`config.mk`:
```
export PLATFORM = ihp-sg13g2
export DESIGN_NAME = picorv32_ddr_bridge_flat
export DESIGN_NICKNAME = d
export VERILOG_FILES = /design/src/rtl/picorv32_ddr_bridge_if.sv /design/src/rtl/picorv32_ddr_bridge.sv /design/src/flat_wrapper.sv
export SDC_FILE = /design/constraint.sdc
export NUM_CORES = 1
export LEC_CHECK = 0
export ABC_AREA = 1
export BUFFER_PORTS_ARGS = -buffer_cell sg13g2_buf_2
export CAP_MARGIN = 20
export CORE_MARGIN = 22
export CORE_UTILIZATION = 52
export DETAILED_ROUTE_END_ITERATION = 12
export GPL_TIMING_DRIVEN = 0
export PLACE_DENSITY = 0.82
export SYNTH_ARGS = -nofsm -noshare
export SYNTH_HDL_FRONTEND = slang
export SYNTH_SLANG_ARGS = --single-unit
```
`constraint.sdc`:
```
create_clock -name clk -period 1.7 [get_ports clk]
set_input_delay 0.255 -clock clk [delete_from_list [all_inputs] [get_ports clk]]
set_output_delay 0.255 -clock clk [all_outputs]
set_load 0.01 [all_outputs]
```
`src/rtl/picorv32_ddr_bridge_if.sv`:
```
// picorv32_ddr_bridge_if: PicoRV32 native bus, DDR backend, MMIO port and error capture signals
interface picorv32_ddr_bridge_if #(
  parameter int ADDR_WIDTH = 10
);
  logic                  mem_valid;
  logic                  mem_instr;
  logic [31:0]           mem_addr;
  logic [31:0]           mem_wdata;
  logic [3:0]            mem_wstrb;
  logic                  mem_ready;
  logic [31:0]           mem_rdata;
  logic                  ddr_rd_req;
  logic                  ddr_wr_req;
  logic [ADDR_WIDTH-1:0] ddr_addr;
  logic [31:0]           ddr_wr_data;
  logic [31:0]           ddr_rd_data;
  logic                  ddr_rd_valid;
  logic                  io_valid;
  logic                  io_instr;
  logic [31:0]           io_addr;
  logic [31:0]           io_wdata;
  logic [3:0]            io_wstrb;
  logic [31:0]           io_rdata;
  logic                  io_ready;
  logic                  err_valid;
  logic [31:0]           err_addr;
  modport slave (
    input  mem_valid, mem_instr, mem_addr, mem_wdata, mem_wstrb,
           ddr_rd_data, ddr_rd_valid, io_rdata, io_ready,
    output mem_ready, mem_rdata, ddr_rd_req, ddr_wr_req, ddr_addr, ddr_wr_data,
           io_valid, io_instr, io_addr, io_wdata, io_wstrb, err_valid, err_addr
  );
  modport master (
    output mem_valid, mem_instr, mem_addr, mem_wdata, mem_wstrb,
           ddr_rd_data, ddr_rd_valid, io_rdata, io_ready,
    input  mem_ready, mem_rdata, ddr_rd_req, ddr_wr_req, ddr_addr, ddr_wr_data,
           io_valid, io_instr, io_addr, io_wdata, io_wstrb, err_valid, err_addr
  );
endinterface

```
`src/rtl/picorv32_ddr_bridge.sv`:
```
// picorv32_ddr_bridge: decodes PicoRV32 accesses to DDR (with byte-strobe RMW), MMIO or an error
// response, with a per-access wait timeout and capture of the last faulting address.
module picorv32_ddr_bridge #(
  parameter int          ADDR_WIDTH     = 10,
  parameter logic [31:0] RAM_BASE       = 32'h0000_0000,
  parameter logic [31:0] MMIO_BASE      = 32'h1000_0000,
  parameter int          TIMEOUT_CYCLES = 64,
  parameter logic [31:0] ERR_RDATA      = 32'hFFFF_FFFF
) (
  input logic clk,
  input logic resetn,
  picorv32_ddr_bridge_if.slave bus
);
  typedef enum logic [2:0] {IDLE, DDR_RD, RMW_RD, DDR_WR, IO, RESP, ERR} state_t;
  state_t      state, state_n;
  logic [31:0] addr_q, wdata_q, merged, rdata_n;
  logic [3:0]  wstrb_q;
  logic        instr_q, ram_hit, io_hit, waiting, resp, expired;
  logic [15:0] cnt;
  assign bus.ddr_addr = addr_q[ADDR_WIDTH+1:2];
  assign bus.io_addr  = addr_q;
  assign bus.io_wdata = wdata_q;
  assign bus.io_wstrb = wstrb_q;
  assign bus.io_instr = instr_q;
  always_comb begin
    ram_hit = bus.mem_addr[31:ADDR_WIDTH+2] == RAM_BASE[31:ADDR_WIDTH+2];
    io_hit  = bus.mem_addr[31:16] == MMIO_BASE[31:16];
    waiting = state inside {DDR_RD, RMW_RD, IO};
    resp    = state == IO ? bus.io_ready : bus.ddr_rd_valid;
    // a response in the limit cycle still wins over the timeout
    expired = cnt == 16'(TIMEOUT_CYCLES - 1) && !resp;
    for (int i = 0; i < 4; i++)
      merged[8*i +: 8] = wstrb_q[i] ? wdata_q[8*i +: 8] : bus.ddr_rd_data[8*i +: 8];
    state_n = state;
    case (state)
      IDLE: if (bus.mem_valid)
        state_n = !ram_hit ? (io_hit ? IO : ERR) :
                  bus.mem_wstrb == 4'h0 ? DDR_RD :
                  bus.mem_wstrb == 4'hF ? DDR_WR : RMW_RD;
      DDR_RD, RMW_RD, IO:
        state_n = resp ? (state == RMW_RD ? DDR_WR : RESP) : expired ? ERR : state;
      DDR_WR: state_n = RESP;
      default: state_n = IDLE;
    endcase
    rdata_n = state_n == ERR ? ERR_RDATA :
              state_n != RESP || wstrb_q != 4'h0 ? 32'h0 :
              state == IO ? bus.io_rdata : bus.ddr_rd_data;
  end
  always_ff @(posedge clk or negedge resetn)
    if (!resetn) begin
      state           <= IDLE;
      cnt             <= '0;
      addr_q          <= '0;
      wdata_q         <= '0;
      wstrb_q         <= '0;
      instr_q         <= 1'b0;
      bus.ddr_wr_data <= '0;
      bus.ddr_rd_req  <= 1'b0;
      bus.ddr_wr_req  <= 1'b0;
      bus.io_valid    <= 1'b0;
      bus.mem_ready   <= 1'b0;
      bus.mem_rdata   <= '0;
      bus.err_valid   <= 1'b0;
      bus.err_addr    <= '0;
    end else begin
      state <= state_n;
      cnt   <= waiting && state_n == state ? cnt + 16'd1 : '0;
      if (state == IDLE && bus.mem_valid) begin
        addr_q          <= bus.mem_addr;
        wdata_q         <= bus.mem_wdata;
        wstrb_q         <= bus.mem_wstrb;
        instr_q         <= bus.mem_instr;
        bus.ddr_wr_data <= bus.mem_wdata;
      end
      if (state == RMW_RD && resp) bus.ddr_wr_data <= merged;
      bus.ddr_rd_req <= state == IDLE && (state_n == DDR_RD || state_n == RMW_RD);
      bus.ddr_wr_req <= state_n == DDR_WR;
      bus.io_valid   <= state_n == IO;
      bus.mem_ready  <= state_n == RESP || state_n == ERR;
      bus.err_valid  <= state_n == ERR;
      bus.mem_rdata  <= rdata_n;
      if (state_n == ERR) bus.err_addr <= state == IDLE ? bus.mem_addr : addr_q;
    end
endmodule

```
`src/flat_wrapper.sv`:
```
// flat-port wrapper written by rule: the top's interface ports become plain ports
module picorv32_ddr_bridge_flat 
#(
  parameter int          ADDR_WIDTH     = 10,
  parameter logic [31:0] RAM_BASE       = 32'h0000_0000,
  parameter logic [31:0] MMIO_BASE      = 32'h1000_0000,
  parameter int          TIMEOUT_CYCLES = 64,
  parameter logic [31:0] ERR_RDATA      = 32'hFFFF_FFFF
)
  (clk, resetn, bus_mem_valid, bus_mem_instr, bus_mem_addr, bus_mem_wdata, bus_mem_wstrb, bus_ddr_rd_data, bus_ddr_rd_valid, bus_io_rdata, bus_io_ready, bus_mem_ready, bus_mem_rdata, bus_ddr_rd_req, bus_ddr_wr_req, bus_ddr_addr, bus_ddr_wr_data, bus_io_valid, bus_io_instr, bus_io_addr, bus_io_wdata, bus_io_wstrb, bus_err_valid, bus_err_addr);
  picorv32_ddr_bridge_if #(.ADDR_WIDTH(ADDR_WIDTH)) bus_i ();
  input logic clk;
  input logic resetn;
  input wire logic [$bits(bus_i.mem_valid)-1:0] bus_mem_valid;
  input wire logic [$bits(bus_i.mem_instr)-1:0] bus_mem_instr;
  input wire logic [$bits(bus_i.mem_addr)-1:0] bus_mem_addr;
  input wire logic [$bits(bus_i.mem_wdata)-1:0] bus_mem_wdata;
  input wire logic [$bits(bus_i.mem_wstrb)-1:0] bus_mem_wstrb;
  input wire logic [$bits(bus_i.ddr_rd_data)-1:0] bus_ddr_rd_data;
  input wire logic [$bits(bus_i.ddr_rd_valid)-1:0] bus_ddr_rd_valid;
  input wire logic [$bits(bus_i.io_rdata)-1:0] bus_io_rdata;
  input wire logic [$bits(bus_i.io_ready)-1:0] bus_io_ready;
  output wire logic [$bits(bus_i.mem_ready)-1:0] bus_mem_ready;
  output wire logic [$bits(bus_i.mem_rdata)-1:0] bus_mem_rdata;
  output wire logic [$bits(bus_i.ddr_rd_req)-1:0] bus_ddr_rd_req;
  output wire logic [$bits(bus_i.ddr_wr_req)-1:0] bus_ddr_wr_req;
  output wire logic [$bits(bus_i.ddr_addr)-1:0] bus_ddr_addr;
  output wire logic [$bits(bus_i.ddr_wr_data)-1:0] bus_ddr_wr_data;
  output wire logic [$bits(bus_i.io_valid)-1:0] bus_io_valid;
  output wire logic [$bits(bus_i.io_instr)-1:0] bus_io_instr;
  output wire logic [$bits(bus_i.io_addr)-1:0] bus_io_addr;
  output wire logic [$bits(bus_i.io_wdata)-1:0] bus_io_wdata;
  output wire logic [$bits(bus_i.io_wstrb)-1:0] bus_io_wstrb;
  output wire logic [$bits(bus_i.err_valid)-1:0] bus_err_valid;
  output wire logic [$bits(bus_i.err_addr)-1:0] bus_err_addr;
  assign bus_i.mem_valid = bus_mem_valid;
  assign bus_i.mem_instr = bus_mem_instr;
  assign bus_i.mem_addr = bus_mem_addr;
  assign bus_i.mem_wdata = bus_mem_wdata;
  assign bus_i.mem_wstrb = bus_mem_wstrb;
  assign bus_i.ddr_rd_data = bus_ddr_rd_data;
  assign bus_i.ddr_rd_valid = bus_ddr_rd_valid;
  assign bus_i.io_rdata = bus_io_rdata;
  assign bus_i.io_ready = bus_io_ready;
  assign bus_mem_ready = bus_i.mem_ready;
  assign bus_mem_rdata = bus_i.mem_rdata;
  assign bus_ddr_rd_req = bus_i.ddr_rd_req;
  assign bus_ddr_wr_req = bus_i.ddr_wr_req;
  assign bus_ddr_addr = bus_i.ddr_addr;
  assign bus_ddr_wr_data = bus_i.ddr_wr_data;
  assign bus_io_valid = bus_i.io_valid;
  assign bus_io_instr = bus_i.io_instr;
  assign bus_io_addr = bus_i.io_addr;
  assign bus_io_wdata = bus_i.io_wdata;
  assign bus_io_wstrb = bus_i.io_wstrb;
  assign bus_err_valid = bus_i.err_valid;
  assign bus_err_addr = bus_i.err_addr;
  picorv32_ddr_bridge #(.ADDR_WIDTH(ADDR_WIDTH), .RAM_BASE(RAM_BASE), .MMIO_BASE(MMIO_BASE), .TIMEOUT_CYCLES(TIMEOUT_CYCLES), .ERR_RDATA(ERR_RDATA)) u_core (.clk(clk), .resetn(resetn), .bus(bus_i));
endmodule
```
==> results of run 1 <==
-- tightest hold or removal path: cells and delay by family --
family                 cells  cell delay (ps)
AO/OA/AOI/OAI              1               40
AND/OR/NAND/NOR            1               50
buffers and inverters      1               60
-- per-stage QoR --
stage / worst slack (ps) / cell area, um2 / setup TNS [ps]
after global routing: -111 / 22800 / -2820
after detailed placement: -547 / 20000 / -41000
after global placement: -1120 / 19300 / -203460
final: 24.9 / 22800 / 0
after floorplan: 292 / 16400 / 0
after CTS: -3.61 / 21800 / -5.33
-- sequential cells by signal (all words and copies together), names as in the netlist, 3 cells and up --
signal                  count
u_core.bus.mem_rdata       32
u_core.bus.io_wstrb         4
u_core.cnt                 16
u_core.bus.err_addr        32
u_core.bus.ddr_wr_data     32
u_core.bus.io_wdata        32
u_core.state                3
u_core.bus.io_addr         32
-- metal layers --
metal | wire length [um] | part of all wire, % | vias up | track usage (%)
Metal5 | 3 | 0.0062 | - | 0
Metal4 | 2510 | 5.2 | 2 | 0.164
Metal3 | 20800 | 43 | 391 | 19.1
Metal2 | 24900 | 52 | 4366 | 31.6
Metal1 | - | - | 4442 | -
-- worst paths after layout --
check | start | end
max | u_core.cnt[1] | u_core.cnt[15]
min | bus_mem_wdata[21] | u_core.bus.io_wdata[21]
max reg2reg | u_core.cnt[1] | u_core.cnt[15]
min reg2reg | u_core.cnt[0] | u_core.cnt[0]
max in group asynchronous | resetn | u_core.bus.err_addr[12]
min in group asynchronous | resetn | u_core.bus.mem_rdata[0]
-- timing repair --
| action | in CTS | in global routing |
|---|---|---|
| cloned | 0 | 0 |
| pin swaps | 3 | 20 |
| setup endpoints to repair | 130 | 129 |
| setup buffers | 9 | 31 |
| resized for setup | 47 | 120 |
-- area by class of cell --
type	count	area [um2]
Sequential cell	189	9260
Fill cell	1328	8120
Multi-Input combinational cell	652	6080
Timing Repair Buffer	448	4340
Clock buffer	49	1500
Buffer	72	898
Inverter	118	668
Clock inverter	3	16.3
-- Yosys cell counts --
master and count:
nand2_1 223, dfrbpq_1 189, o21ai_1 163, inv_1 116
nor2_1 103, a21oi_1 70, buf_1 52, mux2_1 37
nor3_2 13, nor3_1 12, buf_8 9, nand2_2 7
buf_2 6, buf_4 6, nand3_1 5, nor2b_1 4
nand2b_1 3, and2_1 2, inv_2 2, nand4_1 2
nor2_2 2, nor2b_2 2, xnor2_1 2, and3_1 1
nor4_1 1
-- cell families after synthesis --
logic type      Yosys count  synth area share [%]
compound gates          233                  12.9
xor+xnor                  2                 0.177
buf+inv                 191                  8.38
flops                   189                  56.3
mux                      37                  4.09
simple gates            380                  18.2
-- power by group through the flow --
| stage | Combinational [mW] | Clock, mW | Sequential (mW) |
|---|---|---|---|
| floorplan | 3.04 | 0 | 9.70 |
| global placement | 6.11 | 0 | 9.40 |
| detailed placement | 6.56 | 0 | 9.42 |
| CTS | 6.81 | 4.20 | 9.39 |
| global route | 8.27 | 4.39 | 9.55 |
| finish | 7.64 | 4.19 | 9.43 |
==> metrics.cfg, run 1 <==
[yosys]
synth.cell_area_mm2=0.0164
synthesis.nets=1170
synthTopCellsByArea=dfrbpq_1 56%, nand2_1 9.8%, o21ai_1 9.0%
yosys_warnings=1
synth_top_area_share_pct=56.3
synth-seq-cells=189
syn_avg_cell_area_um2=15.9
ys_types=25
ys_seq_area_share_pct=56.3
synth_top_cell_by_area=dfrbpq_1
synthCells=1032

[placement]
globalplace.congestion=0.612
port_buffers=317
dp_hpwl_mm=36.8
dp_cells=1440

[timing]
hold_violations=0
drv_fanout=1
max_slew_margin_pct=88.9
finalCritPeriodShare_pct=98.5
worst_pin_slew_ps=278
fmax_mhz=597
min_period_ps=1680
setup_viol=0
rsz0062_at_grt=true
maxSlewViolCount=0
fin_skew_ps=6.24
whs_ps=62.7

[global_route]
grt_pass1_vias=8906
grt_pass1_wl_mm=67.6
grt_overflow_total=0
grt_start_max_net_pins=17
grt_use_total_pct=12.3
antenna_found_initial=0

[die]
core-area_mm2=0.0309
num_io_pins=318
dieArea_mm2=0.0492
num_tap_cells=0
die_w_um=222
start_util_pct=53.2
core.rowCount=46
die_h_um=222

[setup_path]
cp_common_cell=nor3_2
crit_arrival_ps=1930
required_ps=1950
worstSetupPathType=flip-flop to flip-flop
crit_chain=nand2_2 -> nor3_2 -> buf_2 -> nand4_1 -> buf_2 -> nor3_2 -> nand4_1 -> nor3_2 -> nand2_2 -> nand2_1 -> nor2b_2
ff2ff_path_depth=11
path_buf_inv=2
rrSetupSlack_ps=20
end_kind=flip-flop
path_max_fanout=4
slowest_delay_ps=220
cpLargestDelayFamily=simple AND/OR/NAND/NOR gates
cp-start-kind=flip-flop
path_depth=11
cpMaxStageDelayCell=nor3_2

[min_path]
hold_class=primary input to flip-flop
min_path_cells=3

[status]
violations=fanout limit
outcome=finished with violations

[layout]
final_cell_count_no_fill=1531
layout_common_cells=339 x buf_2, 195 x nand2_1, 187 x dfrbpq_1
drive_above_1_share_pct=34.2
finish.utilization_pct=73.7
fin_nets=1668
diodes=0
final_common_cell=buf_2
syn2layout_area_growth_pct=38.5

[power_and_ir_drop]
power_density_mw_per_mm2=934
p_sw_share_pct=29.7
leakage_nw=715
combPwrFrac_pct=35.9
vdd_drop_max_v=0.0158
cell_internal_pwr_mw=14.9
clkPwrFrac_pct=19.7
seq_power_share_pct=44.4
fin_total_pwr_mw=21.3
power.switching_mw=6.31

[cts]
tritoncts=built
clk_latency_ps=370
cts.sinks=189
h-tree-depth=5
clk_pin_slew_ps=30
hold_buffers=0
numCtsBuffers=49
root_buffer=buf_8
max-clock-path-buffers=3

[route]
drt_iter0_markers=566
wirelength_mm=48.3
routedWlPerCell_um=31.5
vias=9201
dr.pass1.iters=5
drc=0
post_drt_via_cell_ratio=6.01
postRouteAntennaNets=0

[flow_run]
cap_violations=0

Note: power is estimated with default switching activity, not from simulation.
==> run 2: changes to the inputs <==
--- a/config.mk
+++ b/config.mk
@@ -5,7 +5,7 @@
 export SDC_FILE = /design/constraint.sdc
 export NUM_CORES = 1
 export LEC_CHECK = 0
-export ABC_AREA = 1
+export ABC_AREA = 0
 export BUFFER_PORTS_ARGS = -buffer_cell sg13g2_buf_2
 export CAP_MARGIN = 20
 export CORE_MARGIN = 22
@@ -13,6 +13,7 @@
 export DETAILED_ROUTE_END_ITERATION = 12
 export GPL_TIMING_DRIVEN = 0
 export PLACE_DENSITY = 0.82
+export SLEW_MARGIN = 5
 export SYNTH_ARGS = -nofsm -noshare
 export SYNTH_HDL_FRONTEND = slang
 export SYNTH_SLANG_ARGS = --single-unit
==> run 2 against run 1 <==
  * The run still ends with fanout limit unresolved
  * Die area up 1.8%
  * Fmax up 0.31%
  * Via count decreased by 15%
  * Synthesized area increased by 2.2%
  * Clock-buffer cell count unchanged
  * Critical path type unchanged
  * Largest power group unchanged
==> metrics.cfg, run 2 <==
[timing]
fin_skew_ps=6.63  ; +0.396 ps
fin_ws_ps=30.0  ; +5.10 ps
setup_viol=0  ; unchanged
maxSlewViolCount=0  ; unchanged
min_period_ps=1670  ; -5.10 ps
whs_ps=77.2  ; +14.5 ps
fmax_mhz=599  ; +0.31%
finalCritPeriodShare_pct=98.2  ; -0.30 points
setup_tns_ps=0  ; unchanged
worst_pin_slew_ps=305  ; +26.5 ps
max_slew_margin_pct=87.9  ; -1.1 points
hold_violations=0  ; unchanged
rsz0062_at_grt=true
drv_fanout=1  ; unchanged

[global_route]
grt_use_total_pct=11.7  ; -0.67 points
grt_pass1_wl_mm=65.2  ; -3.6%
antenna_found_initial=0  ; unchanged
grt_pass1_vias=8128  ; -8.7%
grt_start_max_net_pins=17  ; unchanged
grt_overflow_total=0  ; unchanged

[setup_path]
rrSetupSlack_ps=30  ; about the same
critPathLaunch=u_core.state[1]
end_kind=flip-flop
ff2ff_path_depth=13  ; +2
required_ps=1950  ; about the same
crit_arrival_ps=1920  ; about the same
rr_endpoint=u_core.bus.err_addr[23]
worstSetupPathType=flip-flop to flip-flop
rr_startpoint=u_core.state[1]
path_max_fanout=8  ; +4
cp-start-kind=flip-flop

[min_path]
min_from=bus_mem_instr
hold_class=primary input to flip-flop
min_to=u_core.bus.io_instr
min_path_cells=2  ; -1

[die]
num_tap_cells=0  ; unchanged
num_io_pins=318  ; unchanged
dieArea_mm2=0.0501  ; +1.8%
die_w_um=224  ; +0.88%
die_h_um=224  ; +0.88%
core-area_mm2=0.0319  ; +3.3%
core.rowCount=47  ; +2.2%
start_util_pct=52.7  ; -0.55 points

[yosys]
synth_most_common_cell=mux2_1
synth_common_cells=196 x mux2_1, 189 x dfrbpq_1, 60 x nor2_1
yosys_warnings=1  ; unchanged
synth.cell_area_mm2=0.0168  ; +2.2%
synthCells=786  ; -24%
synth_top_cell_by_area=dfrbpq_1
synth-seq-cells=189  ; unchanged
synthTopCellsByArea=dfrbpq_1 55%, mux2_1 21%, a21oi_2 2.6%
synthesis.nets=924  ; -21%
ys_seq_area_share_pct=55.1  ; -1.2 points
ys_types=33  ; +32%
synthFlopType=dfrbpq_1
synth_top_area_share_pct=55.1  ; -1.2 points
syn_avg_cell_area_um2=21.4  ; +34%

[flow_run]
cap_violations=0  ; unchanged

[route]
routedWlPerCell_um=35.6  ; +13%
vias=7865  ; -15%
postRouteAntennaNets=0  ; unchanged
post_drt_via_cell_ratio=6.09  ; +1.4%
drc=0  ; unchanged
wirelength_mm=46.0  ; -4.7%
drt_iter0_markers=387  ; -32%
dr.pass1.iters=4  ; -1

[layout]
seqCellArea_mm2=0.00927  ; about the same
final_cell_count_no_fill=1291  ; -16%
diodes=0  ; unchanged
fin_area_mm2=0.0228  ; +0.33%
final_common_cell=buf_2
fin_nets=1428  ; -14%
syn2layout_area_growth_pct=36.0
layout_common_cells=338 x buf_2, 196 x mux2_1, 183 x dfrbpq_1
finish.utilization_pct=71.6  ; -2.1 points
multiInputGateArea_mm2=0.00683  ; +12%
drive_above_1_share_pct=39.4  ; +5.3 points
fill_cells=1326  ; -0.15%

[cts]
root_buffer=buf_8
max-clock-path-buffers=3  ; unchanged
h-tree-depth=5  ; unchanged
numCtsBuffers=49  ; unchanged
clk_pin_slew_ps=30  ; about the same
tritoncts=built
cts.sinks=189  ; unchanged
clk_latency_ps=370  ; about the same

[placement]
placement.cell_area_mm2=0.0203  ; +1.5%
globalplace.congestion=0.594  ; -3.0%
dp_slack_ps=-597  ; -50.3 ps
dp_hpwl_mm=35.7  ; -3.0%
dp_cells=1184  ; -18%
port_buffers=317  ; unchanged

[status]
outcome=finished with violations
violations=fanout limit

[power_and_ir_drop]
leakage_nw=781  ; +9.2%
power_density_mw_per_mm2=928  ; -0.62%
vdd_drop_max_v=0.0118  ; -25%
fin_total_pwr_mw=21.2  ; -0.29%

run 2: cell types whose count changed after synthesis, moves of 32 or more:
cell,previous run,this run
a21oi_1,70,36
inv_1,116,13
mux2_1,37,196
nand2_1,223,13
nand2b_1,3,35
nor2_1,103,60
o21ai_1,163,41
run 2: worst max path at each step:
stage	end	depth (start not counted)
final	u_core.bus.err_addr[23]	13
after CTS	u_core.bus.mem_rdata[20]	15
after detailed placement	u_core.bus.mem_rdata[26]	14
after global routing	u_core.bus.err_addr[23]	12
after floorplan	u_core.bus.mem_rdata[10]	9
after global placement	u_core.bus.err_addr[2]	1
run 2: final cells by class:
cell class              count  area share (%)
flip-flops and latches    189            40.6
multi-input cells         515            29.9
repair buffers            459            19.2
clock buffers              49            6.59
plain buffers              63            3.28
inverters                  13           0.318
clock inverters             3          0.0715
run 2: cells by family (layout without fill, tap and decap cells):
| group | Yosys count | after routing | synth area share (%) |
|---|---|---|---|
| muxes | 196 | 196 | 21.2 |
| DFF | 189 | 189 | 55.1 |
| and+or+nand+nor | 188 | 188 | 10.5 |
| AOI/OAI and AO/OA | 115 | 115 | 7.38 |
| buffers and inverters | 82 | 587 | 4.49 |
| xor gates and xnor gates | 16 | 16 | 1.38 |
run 2: metal layers:
metal,wire (um),track usage [%],vias to the layer above
Metal1,-,-,3886
Metal4,1750,0.761,2
Metal3,19200,17.4,212
Metal2,25100,30.0,3765
Metal5,7,0,-
run 2: power breakdown:
part / total, mW / switching (mW) / internal [mW]
Combinational: 7.70 / 3.64 / 4.06
Clock: 4.18 / 1.38 / 2.80
Sequential: 9.32 / 0.716 / 8.60
run 2: what timing repair did:
item,in CTS,in global routing
setup buffers,20,43
gates resized for setup,37,63
pin swaps,6,33
setup endpoints to repair,104,98
hold buffers,0,0
run 2: critical path, cell delays in order (launching register included):
cell	delay [ps]
dfrbpq_2	210
buf_8	90
nor2_2	60
buf_2	100
buf_1	70
a21o_1	100
nand4_1	150
a22oi_1	170
nor2_2	70
nand2b_2	130
buf_8	110
buf_16	80
buf_2	80
mux2_1	140
==> run 3: changes to the inputs <==
--- a/config.mk
+++ b/config.mk
@@ -10,9 +10,11 @@
 export CAP_MARGIN = 20
 export CORE_MARGIN = 22
 export CORE_UTILIZATION = 52
+export CTS_BUF_LIST = sg13g2_buf_4 sg13g2_buf_8 sg13g2_buf_16
+export CTS_CLUSTER_DIAMETER = 50
 export DETAILED_ROUTE_END_ITERATION = 12
 export GPL_TIMING_DRIVEN = 0
-export PLACE_DENSITY = 0.82
+export PLACE_DENSITY = 0.88
 export SLEW_MARGIN = 5
 export SYNTH_ARGS = -nofsm -noshare
 export SYNTH_HDL_FRONTEND = slang
==> run 3 against run 2 <==
  * Critical path depth grew 2
  * Worst setup slack worse by 20 ps
  * Critical endpoint is now u_core.bus.io_valid
  * Cell count is 1.2% lower
  * The run still ends with fanout limit unresolved
  * Sequential share of layout area increased by 0.46 points
  * Sequential power barely moved
  * Combinational power down 2%
  * Clock-buffer cell count stayed put
==> metrics.cfg, run 3 (synthesis gave the netlist of run 2 again) <==
[layout]
syn2layout_area_growth_pct=34.4
drive_above_1_share_pct=39.0  ; -0.45 points
diodes=0  ; unchanged
seqCellArea_mm2=0.00927  ; about the same
multiInputGateArea_mm2=0.00682  ; -0.24%
layout_common_cells=332 x buf_2, 196 x mux2_1, 185 x dfrbpq_1
fin_nets=1412  ; -1.1%
fill_cells=1374  ; +3.6%
final_common_cell=buf_2

[timing]
max_slew_margin_pct=87.4  ; -0.44 points
fin_skew_ps=14.6  ; +7.95 ps
finalCritPeriodShare_pct=99.4  ; +1.2 points
fmax_mhz=592  ; -1.2%
setup_viol=0  ; unchanged
drv_fanout=1  ; unchanged
rsz0062_at_grt=true
hold_violations=0  ; unchanged
setup_tns_ps=0  ; unchanged
worst_pin_slew_ps=316  ; +11.1 ps
maxSlewViolCount=0  ; unchanged
min_period_ps=1690  ; +20.3 ps

[cts]
hold_buffers=0  ; unchanged
h-tree-depth=5  ; unchanged
root_buffer=buf_8
max-clock-path-buffers=3  ; unchanged
clk_pin_slew_ps=30  ; about the same
numCtsBuffers=49  ; unchanged
cts.sinks=189  ; unchanged
clk_latency_ps=380  ; about the same
tritoncts=built

[global_route]
grt_use_metal3_pct=17.6  ; +0.18 points
grtUsagemetal2_pct=30.3  ; +0.38 points
grt_start_max_net_pins=17  ; unchanged
antenna_found_initial=0  ; unchanged
grt_pass1_vias=8098  ; -0.37%
grt_overflow_total=0  ; unchanged
grt_use_total_pct=11.7  ; +0.029 points
grt.busiest_layer=Metal2
grt_pass1_wl_mm=65.7  ; +0.79%
use_metal4_pct=0.280  ; -0.48 points

[status]
violations=fanout limit
outcome=finished with violations

[power_and_ir_drop]
cell_internal_pwr_mw=15.4  ; -0.58%
combPwrFrac_pct=35.9  ; -0.4 points
clkPwrFrac_pct=19.9  ; +0.2 points
power.switching_mw=5.70  ; -0.75%
p_sw_share_pct=27.0  ; -0.035 points
vdd_drop_max_v=0.00777  ; -34%
leakage_nw=788  ; +1.0%
power_density_mw_per_mm2=933  ; +0.55%
fin_total_pwr_mw=21.1  ; -0.62%
seq_power_share_pct=44.2  ; +0.2 points

[min_path]
hold_class=primary input to flip-flop

[placement]
globalplace.congestion=0.613  ; +3.2%
dp_hpwl_mm=35.8  ; +0.30%
port_buffers=317  ; unchanged

[die]
die_h_um=224  ; unchanged
core-area_mm2=0.0319  ; unchanged
num_tap_cells=0  ; unchanged
num_io_pins=318  ; unchanged
dieArea_mm2=0.0501  ; unchanged
core.rowCount=47  ; unchanged
start_util_pct=52.7  ; unchanged
die_w_um=224  ; unchanged

[setup_path]
slowest_delay_ps=210  ; about the same
cp-start-kind=flip-flop
end_kind=flip-flop
worstSetupPathType=flip-flop to flip-flop
cp_common_cell=buf_1
crit_arrival_ps=1950  ; +30 ps
path_max_fanout=8  ; unchanged
crit_chain=buf_8 -> buf_2 -> buf_2 -> inv_1 -> a221oi_1 -> a21o_1 -> a221oi_1 -> buf_1 -> buf_1 -> buf_1 -> buf_1 -> buf_1 -> buf_1 -> buf_1 -> and2_1
required_ps=1960  ; about the same
cpMaxStageDelayCell=a221oi_1

[route]
postRouteAntennaNets=0  ; unchanged
wirelength_mm=45.7  ; -0.61%
drt_iter0_markers=458  ; +18%
post_drt_via_cell_ratio=6.22  ; +2.1%
routedWlPerCell_um=35.9  ; +0.64%
drc=0  ; unchanged
dr.pass1.iters=4  ; unchanged
vias=7932  ; +0.85%

[flow_run]
cap_violations=0  ; unchanged

run 3: cell count changes in the layout (fill, tap and decap cells not counted), moves of 2 or more:
cell,change
buf_1,-9
dfrbpq_2,-2
buf_8,-2
buf_4,+4
buf_2,-6
dfrbpq_1,+2
buf_16,-3
run 3: timing repair:
item | 4_1_cts | 5_1_grt
pin swaps | 4 | 24
gates cloned | 0 | 0
gates resized for setup | 35 | 40
endpoints found under the setup margin | 94 | 93
setup buffers | 14 | 31
run 3: area by class of cell:
| cell class | instances | share of cell area (%) |
|---|---|---|
| Buffer | 65 | 3.26 |
| Clock buffer | 49 | 6.66 |
| Clock inverter | 3 | 0.0723 |
| Inverter | 13 | 0.314 |
| Multi-Input combinational cell | 515 | 30.2 |
| Sequential cell | 189 | 41.1 |
| Timing Repair Buffer | 441 | 18.4 |
run 3: through the flow:
step	hold slack (ps)	cell area [um2]	utilization [%]	instances	setup WS [ps]
finish	78.8	22600	70.8	1275	9.69
global placement	285	19700	61.7	1103	-1110
detailed placement	294	20300	63.5	1183	-588
CTS	57.7	22000	68.9	1247	5.21
floorplan	285	16800	-	786	160
global route	44.9	22600	70.8	1275	-90.4
run 3: routing by layer:
metal | wire (um) | vias up
Metal1 | - | 3850
Metal2 | 24500 | 3823
Metal3 | 19400 | 255
Metal4 | 1850 | 4
Metal5 | 25 | -
run 3: path summary, 6_finish.rpt:
check	cells past startpoint	slack, ps	start	to
worst max-delay path	15	10	u_core.state[2]	u_core.bus.io_valid
worst min-delay path	2	80	bus_mem_instr	u_core.bus.io_instr
worst max register to register	15	10	u_core.state[2]	u_core.bus.io_valid
worst min register to register	2	300	u_core.bus.io_addr[28]	u_core.bus.io_addr[28]
max in group asynchronous	5	580	resetn	u_core.bus.err_addr[22]
min in group asynchronous	2	340	resetn	u_core.cnt[7]
run 3: power groups by stage:
stage	Clock (mW)	Sequential, mW	Combinational (mW)
floorplan	0	9.56	3.71
global placement	0	9.30	6.60
detailed placement	0	9.33	7.02
CTS	4.21	9.31	7.20
global route	4.37	9.44	8.12
finish	4.19	9.32	7.56
run 3: critical path: cells and delay by family (launching register included):
family                 cells  cell delay (ps)
buffers and inverters     11              860
AND/OR/NAND/NOR            1               80
flip-flops                 1              180
AO/OA/AOI/OAI              3              450
